$ cat config.mk
export PLATFORM = ihp-sg13g2
export DESIGN_NAME = load_store_unit
export DESIGN_NICKNAME = d
export VERILOG_FILES = /design/src/rtl/load_store_unit.sv
export SDC_FILE = /design/constraint.sdc
export NUM_CORES = 1
export LEC_CHECK = 0
export CAP_MARGIN = 20
export CORE_ASPECT_RATIO = 2
export CORE_UTILIZATION = 40
export DETAILED_ROUTE_END_ITERATION = 16
export DONT_BUFFER_PORTS = 1
export GPL_ROUTABILITY_DRIVEN = 0
export GPL_TIMING_DRIVEN = 0
export PLACE_DENSITY = 0.54
export SETUP_SLACK_MARGIN = 0.5
export SLEW_MARGIN = 15
export SYNTH_ARGS = -nofsm -noshare
export SYNTH_HDL_FRONTEND = slang
export SYNTH_SLANG_ARGS = --single-unit
$ cat constraint.sdc
create_clock -name clk -period 6.3 [get_ports clk]
set_input_delay 0.315 -clock clk [delete_from_list [all_inputs] [get_ports clk]]
set_output_delay 0.315 -clock clk [all_outputs]
set_load 0.02 [all_outputs]
$ cat src/rtl/load_store_unit.sv
// load_store_unit: single-outstanding RV32I load/store sequencer between execute and the memory data port
module load_store_unit #(
  parameter int ACCESS_CYCLES = 1
) (
  input  logic        clk,
  input  logic        rst,
  input  logic        req_valid,
  output logic        req_ready,
  input  logic        req_store,
  input  logic [2:0]  req_funct3,
  input  logic [31:0] req_addr,
  input  logic [31:0] req_wdata,
  input  logic [4:0]  req_rd,
  output logic        resp_valid,
  input  logic        resp_ready,
  output logic [31:0] resp_rdata,
  output logic [4:0]  resp_rd,
  output logic        resp_error,
  output logic [1:0]  resp_cause,
  output logic [31:0] mem_addr,
  output logic [2:0]  mem_write_enable,
  output logic [31:0] mem_data_in,
  input  logic [31:0] mem_data_out
);
  localparam int CW = ACCESS_CYCLES > 1 ? $clog2(ACCESS_CYCLES) : 1;
  typedef enum logic [1:0] {IDLE, ACCESS, RESP} state_t;
  state_t st, st_n;
  logic store_r;
  logic [2:0] fn_r;
  logic [CW-1:0] cnt;
  logic illegal, misaligned, reject, accept, last;
  logic [31:0] ext, wmask;
  always_comb begin
    illegal = req_funct3 == 3'b011 || req_funct3[2:1] == 2'b11 || (req_store && req_funct3[2]);
    misaligned = (req_funct3[1:0] == 2'b01 && req_addr[0]) || (req_funct3[1:0] == 2'b10 && req_addr[1:0] != 2'b00);
    reject = illegal || misaligned;
    accept = req_valid && st == IDLE;
    last = st == ACCESS && cnt == '0;
    st_n = accept ? (reject ? RESP : ACCESS) : last ? RESP : (st == RESP && resp_ready) ? IDLE : st;
    ext = fn_r[1:0] == 2'b00 ? {{24{~fn_r[2] & mem_data_out[7]}}, mem_data_out[7:0]} :
          fn_r[1:0] == 2'b01 ? {{16{~fn_r[2] & mem_data_out[15]}}, mem_data_out[15:0]} : mem_data_out;
    wmask = req_funct3[1:0] == 2'b00 ? {24'b0, req_wdata[7:0]} :
            req_funct3[1:0] == 2'b01 ? {16'b0, req_wdata[15:0]} : req_wdata;
    mem_write_enable = !(last && store_r) ? 3'b000 :
                       fn_r[1:0] == 2'b00 ? 3'b100 : fn_r[1:0] == 2'b01 ? 3'b010 : 3'b001;
    req_ready = st == IDLE;
    resp_valid = st == RESP;
  end
  always_ff @(posedge clk or posedge rst) begin
    if (rst) begin
      st <= IDLE;
      store_r <= 1'b0;
      fn_r <= 3'b000;
      cnt <= '0;
      mem_addr <= 32'b0;
      mem_data_in <= 32'b0;
      resp_rdata <= 32'b0;
      resp_rd <= 5'b0;
      resp_error <= 1'b0;
      resp_cause <= 2'b00;
    end else begin
      st <= st_n;
      if (accept) begin
        resp_rd <= req_rd;
        resp_rdata <= 32'b0;
        resp_error <= reject;
        resp_cause <= illegal ? 2'b10 : misaligned ? 2'b01 : 2'b00;
        if (!reject) begin
          store_r <= req_store;
          fn_r <= req_funct3;
          mem_addr <= req_addr;
          cnt <= CW'(ACCESS_CYCLES - 1);
          if (req_store) mem_data_in <= wmask;
        end
      end else if (st == ACCESS) begin
        cnt <= cnt - 1'b1;
        if (last && !store_r) resp_rdata <= ext;
      end
    end
  end
endmodule

**After elaboration in Yosys (flattened, before gate mapping)**

Cells that the tools add are included.

- Flip-flop bits (word level): 111
- Word-level logic and storage cells: 67

- Equal/unequal tests: 8
- Bitwise logic cells: 5
- Multiplexer cells: 19
- Reduce and logical (&&, ||, !) cells: 24
- $add $sub $neg: 1

Operators by type and width:

| kind | number |
|---|---|
| $mux W32 | 7 |
| $mux W2 | 6 |
| $logic_and A1 B1 Y1 | 8 |
| $eq A2 B1 Y1 const B | 3 |
| $eq A2 B2 Y1 const B | 3 |
| $logic_not A2 Y1 | 3 |
| $mux W3 | 2 |
| $reduce_and A2 Y1 | 3 |
| $reduce_bool A2 Y1 | 3 |
| $logic_or A1 B1 Y1 | 4 |
| $mux W1 | 4 |
| $eq A3 B2 Y1 const B | 1 |
| $not A1 Y1 | 3 |
| $reduce_and A3 Y1 | 1 |
| $reduce_bool A3 Y1 | 1 |
| $and A1 B1 Y1 | 2 |
| $ne A2 B2 Y1 const B | 1 |
| $logic_not A1 Y1 | 1 |
| $sub A1 B1 Y1 const B | 1 |

**Depth between registers and ports, before layout**

Gate-level depths: netlist of the first run.

- Depth after elaboration: 7
- Gate-level depth with buffers: 7

**Worst setup path after synthesis of the first run**

Ideal clock, no wire load.

- Path kind: input port to flip-flop
- From: input port req_valid
- To: register mem_data_in[16]
- Slack: 5140 ps
- Cell stages on the path: 7
- Arrival: 1034 ps
- Setup time: 127 ps
- Buffers on the path: 3
- Cells stage by stage: nor2b_1 > nand3b_1 > buf_4 > or4_1 > buf_4 > buf_4 > o21ai_1

- Longest elaborated chain between the ends: 2

RTL lines:

| element | RTL line | source |
|---|---|---|
| start, declared | 7 | `input logic req_valid,` |
| $logic_and A1 B1 Y1 | 37 | `accept = req_valid && st == IDLE;` |
| $reduce_and A3 Y1 (no source line) | -- |  |
| end signal, assigned | 73 | `if (req_store) mem_data_in <= wmask;` |
| end, declared | 22 | `output logic [31:0] mem_data_in,` |

Every way passes these cells.
A chain may end at the register's enable or synchronous reset.

**Final worst setup path of the first run**

- From: register fn_r[1]
- To: output port mem_write_enable[1]

- Longest elaborated chain between the ends: 4

RTL lines:

| element | RTL line | source |
|---|---|---|
| start, declared | 29 | `logic [2:0] fn_r;` |
| start signal, assigned | 70 | `fn_r <= req_funct3;` |
| $eq A2 B1 Y1 | 45 | `fn_r[1:0] == 2'b00 ? 3'b100 : fn_r[1:0] == 2'b01 ? 3'b010 : 3'b001;` |
| $mux W2 | 45 |  |
| $mux W3 * | 45 |  |
| $mux W3 * | 44 | `mem_write_enable = !(last && store_r) ? 3'b000 :` |
| end, declared | 21 | `output logic [2:0] mem_write_enable,` |

Mark *: on every way between the ends. The rest lies on a longest branch, timed or not.

==> results of run 1 <==
cells by family after synthesis:
family / Yosys count
muxes: 50
DFF: 111
AOI/OAI and AO/OA: 99
buffers and inverters: 58
and+or+nand+nor: 97
state kept, by name, summed over array words and instances, names as in the netlist:
register / count
mem_addr: 32
mem_data_in: 32
resp_rdata: 32
resp_rd: 5
fn_r: 3
resp_cause: 2
st: 2
cnt: 1
resp_error: 1
store_r: 1
metrics by stage:
stage          area, um2  std cells  setup slack (ns)
3_5_place_dp        8870        458              4.34
3_3_place_gp        8560        415              3.22
4_1_cts             9630        476              4.55
2_1_floorplan       8560        415              3.87
6_report            9640        478              4.58
5_1_grt             9640        478              4.43
layout by cell type (no fill, tap or decap), types with 4 or more instances in the layout:
cell type  instances
nor2b_1            4
buf_4              5
dfrbpq_1         111
buf_1             65
nand2_1           22
inv_1             29
or2_1             11
nand3_1           41
mux2_1            50
nor2_1             6
a21oi_1           16
buf_16            16
o21ai_1           77
synthesized netlist by cell type, drive strengths merged:
cell type    n  share of area
buf         30          0.034
nor2b        4         0.0042
mux2        50           0.11
nand3b       1         0.0015
a21oi       17          0.019
or3          1         0.0015
a21o         3         0.0045
and2         2         0.0021
or2         11          0.012
or4          1         0.0017
o21ai       77          0.082
a221oi       1         0.0017
nor3         2         0.0021
nand3       41          0.043
nand2       22          0.019
and3         1         0.0015
nor2         8         0.0076
a22oi        1         0.0013
nand2b       3         0.0032
inv         28          0.018
dfrbpq     111           0.64
path summary, 6_finish.rpt:
kind | startpoint | to | slack [ns] | cells past startpoint
max | fn_r[1] | mem_write_enable[1] | 4.58 | 5
min | req_wdata[11] | mem_data_in[11] | 0.12 | 2
max reg2reg | st[0] | mem_addr[7] | 4.66 | 9
min reg2reg | fn_r[2] | fn_r[2] | 0.35 | 1
max in group asynchronous | rst | resp_rdata[29] | 5.21 | 5
min in group asynchronous | rst | resp_rdata[22] | 0.37 | 2
layer usage:
layer	track usage	up-vias
Metal1	-	1642
Metal2	0.202	1557
Metal3	0.137	36
Metal4	0	0
Metal5	0	-
where the power goes:
group | total, mW | switching (mW) | internal [mW]
combinational | 0.374 | 0.194 | 0.180
clock | 0.578 | 0.197 | 0.381
sequential | 1.67 | 0.301 | 1.37
critical path, delay by kind of cell (launching register included):
family | cells | cell delay, ns
DFF | 1 | 0.18
buffers and inverters | 4 | 0.59
and+or+nand+nor | 1 | 0.34
cell type report:
type	count	area (um2)
Sequential cell	111	5440
Multi-Input combinational cell	246	2680
Fill cell	1203	11300
Clock inverter	1	5.44
Clock buffer	17	749
Buffer	30	292
Inverter	28	152
Timing Repair Buffer	45	327
==> results.cfg, run 1 <==
[detailed_routing]
topRoutingLayerUsed = Metal4
vias = 3235
drt-pass1-iter-count = 4
wl_metal2_um = 10200
metal3_length_um = 9810
ant_nets = 0
routed_wl_um = 20300
wl_per_cell_um = 42.4
wl_metal4_um = 226
detail_route.vias_per_cell = 6.77
drc = 0
first_iter_violations = 148

[timing]
rsz0062_at_grt = false
period_minus_slack_ns = 1.72
timing.fmax_ghz = 0.581
fin_crit_sh = 0.273
worst_slew_pin_slew_ns = 0.535
finalMaxSlewViolations = 0
maxSlewHeadroom = 0.786
hold_viol_final = 0
skew_ns = 0.00359
hold_ws_ns = 0.122
setup-tns-final_ns = 0
drv_fanout = 1
finalSetupViolations = 0

[cts]
cts_buffers = 17
cts.htree.levels = 4
clkTransAtPathRegs_ns = 0.03
clkSinkCount = 111
clock_latency_ns = 0.30
cts_tree = built
postCtsSetupBuffers = 0
hold_buffers = 0
cts_buffer_depth = 2
cts_root_buffer = buf_8
cts_resized = 0

[synthesis]
synth_xor_area_frac = 0
synthCells = 415
synth-seq-cells = 111
synth_comb_area_leader = compound AO/OA/AOI/OAI gates
synth_compound_gate_area_share = 0.108
synth_cell_types = 26
yosys.area_share.simple = 0.0992
yosysWarnings = 1
syn_area_um2 = 8560
synth.net_count = 524
ys_seq_area_frac = 0.635
avgSynthCellArea_um2 = 20.6
synth_mux_area_frac = 0.106

[die]
ios = 218
die_w_um = 138
start_util = 0.408
dieArea_um2 = 33500
die_h_um = 242
tap_cells = 0
rows = 54
core_um2 = 21000

[critical_path]
crit_path_frequent_cell = buf_1
worst_path_largest_cell_delay_ns = 0.34
critPathCaptureType = output pin
cp-start-kind = register
worst-endpoint-arrival_ns = 1.41
crit_type = reg2out
crit_slowest_cell = nor3_1
crit_path_max_fanout = 8
crit_chain = buf_1, buf_1, buf_1, buf_1, nor3_1
required_ns = 5.98

[power_and_ir_drop]
peakVddDrop_mv = 7.63
p_per_area_nw_per_um2 = 272
power_mw = 2.62
p_leak_nw = 769

[layout]
antennaDiodeCount = 0
layout-drive-gt1-share = 0.0628
nNetsFinal = 588
final_util = 0.460
syn2layout_area_growth_pct = 12.6

[run_status]
failed_checks = max-fanout violations
status = finished with violations

[placement]
hpwl_um = 16800
io_buffers = 0

[grt]
grt_pass1_wl_um = 29200
grtUsageTotal = 0.0830
grt_max_degree = 17
grt_antenna_before_repair = 0
grt_remaining_overflow = 0
grt_pass1_vias = 3431

[worst_hold_path]
hold_path.class = in2reg

[job]
maxCapViolations = 0
No activity file was read; power rests on OpenSTA's default activity.
==> run 2, diff against run 1 <==
Settings changed: ABC_AREA from default to 1.
Clock period 6.3 ns to 1.65 ns, I/O delays scaled along.
==> run 2 against run 1 <==
The flow still finishes with violations (max-fanout violations). First-iteration DRC count is 24% higher. Non-clock buffer count rose by 140. Global-route usage is 0.98 points higher. Cell count grew 58%. Setup slack worse by 4.2 ns. Total power increased to 4.1 times the previous value. Wire length increased by 19%. Sequential share of layout area decreased by 15 points. Critical path depth rose by 5. Flip-flop and latch count is the same. Largest cell class unchanged. Highest routed layer unchanged.
==> results.cfg, run 2 <==
[layout]
nNetsFinal = 867
fin_cells = 757
seqCellArea_um2 = 5440
final_area_um2 = 13000
layout-drive-gt1-share = 0.133
nFillCells = 1083
largestRegisters = mem_addr: 32 flops, mem_data_in: 32 flops, resp_rdata: 32 flops
final_common_cell = nand2_1
multi_input_area_um2 = 2840
final_cell_mix = nand2_1, dfrbpq_1, dlygate4sd3_1, inv_1, o21ai_1
antennaDiodeCount = 0
syn2layout_area_growth_pct = 43.3

[cts]
clkTransAtPathRegs_ns = 0.03
cts_tree = built
clock_latency_ns = 0.30
cts.htree.levels = 4
clkSinkCount = 111
cts_buffers = 17
cts_root_buffer = buf_8
cts_buffer_depth = 2

[die]
core_um2 = 22100
die_h_um = 248
dieArea_um2 = 35100
start_util = 0.411
die_w_um = 142
tap_cells = 0
rows = 55
ios = 218

[critical_path]
r2r-start = st[0]
required_ns = 1.81
worst_path_largest_cell_delay_ns = 0.19
cp-start-kind = register
reg2reg_slack_ns = 0.39
crit_type = reg2reg
rr_worst_depth = 10
crit_path_frequent_cell = buf_16
crit_slowest_cell = dfrbpq_2
startpoint = st[0]
crit_path_max_fanout = 8
crit-reg2reg-capture = mem_addr[11]
critPathCaptureType = register
crit_chain = nor2_2, and2_1, buf_8, nand3_1, buf_2, buf_8, buf_16, buf_16, buf_16, o21ai_1
worst-endpoint-arrival_ns = 1.42

[worst_hold_path]
hold_path.class = in2reg
hp-start = req_funct3[1]
min_path_cells = 5
hold_end = mem_data_in[31]

[grt]
grt_pass1_wl_um = 35400
grt_antenna_before_repair = 0
grt_pass1_vias = 4563
grtUsageTotal = 0.0928
grt_max_degree = 17
grt_remaining_overflow = 0

[timing]
period_minus_slack_ns = 1.26
maxSlewHeadroom = 0.873
rsz0062_at_grt = true
worst_slew_pin_slew_ns = 0.318
skew_ns = 0.00897
finalMaxSlewViolations = 0
hold_ws_ns = 0.0263
fin_crit_sh = 0.762
setup-tns-final_ns = 0
drv_fanout = 1
timing.fmax_ghz = 0.796
finalSetupViolations = 0
hold_viol_final = 0

[detailed_routing]
wl_per_cell_um = 31.7
routed_wl_um = 24000
drt-pass1-iter-count = 4
ant_nets = 0
vias = 4471
drc = 0
first_iter_violations = 184
detail_route.vias_per_cell = 5.91

[placement]
hpwl_um = 17900
dp.cells = 605
io_buffers = 0
placed_cell_area_um2 = 9420

[power_and_ir_drop]
p_leak_nw = 697
peakVddDrop_mv = 9.51
p_per_area_nw_per_um2 = 826

[synthesis]
synth_cell_types = 23
synth.net_count = 667
synthTopCellsByArea = dfrbpq_1, nand2_1, o21ai_1
synthCells = 558
synth-main-ff-cell = dfrbpq_1
synth-seq-cells = 111
synth_top_cell_area_share = 0.599
yosysWarnings = 1
yosys-top-cells-count = nand2_1, dfrbpq_1, inv_1
synthMostInstantiatedCell = nand2_1
synth_top_cell_by_area = dfrbpq_1
ys_seq_area_frac = 0.599
avgSynthCellArea_um2 = 16.3
syn_area_um2 = 9070

[run_status]
failed_checks = max-fanout violations
status = finished with violations

[job]
maxCapViolations = 0
[run 2: repair_timing]
| item | in CTS | in global routing |
|---|---|---|
| gates cloned | 0 | 0 |
| hold buffers | 105 | 0 |
| resized for setup | 91 | 21 |
| hold endpoints to repair | 104 | 0 |
| pin swaps | 41 | 16 |
| endpoints found under the setup margin | 104 | 102 |
| setup buffers | 22 | 7 |
[run 2: worst max path at each step]
stage / slack, ns / to
2_1_floorplan: 0.61 / fn_r[2]
3_3_place_gp: 0.43 / mem_addr[21]
3_5_place_dp: 0.04 / mem_addr[22]
4_1_cts: 0.38 / mem_addr[11]
5_1_grt: 0.32 / mem_addr[2]
6_report: 0.39 / mem_addr[11]
[run 2: power breakdown]
group | internal [mW] | switching [mW]
Sequential | 5.30 | 1.22
Combinational | 1.05 | 0.964
Clock | 1.45 | 0.755
[run 2: logic make-up after synthesis]
logic type / count (synthesis) / share of synthesized area
DFF: 111 / 0.599
and+or+nand+nor: 245 / 0.212
xor gates and xnor gates: 1 / 0.00160
buffers and inverters: 113 / 0.0930
AOI/OAI and AO/OA: 83 / 0.0840
muxes: 5 / 0.0100
[run 2: critical path, delay by kind of cell, from the launching register on]
family,cells,cell delay (ns)
buffers and inverters,6,0.49
flip-flops,1,0.19
AND/OR/NAND/NOR,3,0.35
AO/OA/AOI/OAI,1,0.10
[run 2: cell type report]
cell class              instances  area share
flip-flops and latches        111       0.418
plain buffers                  34      0.0477
multi-input cells             334       0.218
inverters                      79      0.0336
clock inverters                 1    0.000419
clock buffers                  17      0.0576
repair buffers                181       0.224
[run 2: metal layers]
metal,share of wire,GRT usage,routed length [um],up-vias
Metal5,0,0,0,-
Metal4,0.046,0,1110,0
Metal3,0.44,0.142,10500,160
Metal2,0.52,0.238,12400,2095
Metal1,-,-,-,2216
[run 2: per-stage QoR]
stage,power [mW],util,setup slack (ns)
after floorplan,7.30,-,0.612
after global placement,7.84,0.412,0.425
after detailed placement,7.98,0.427,0.0392
after CTS,10.7,0.579,0.376
after global routing,11.2,0.590,0.324
final,10.7,0.590,0.393
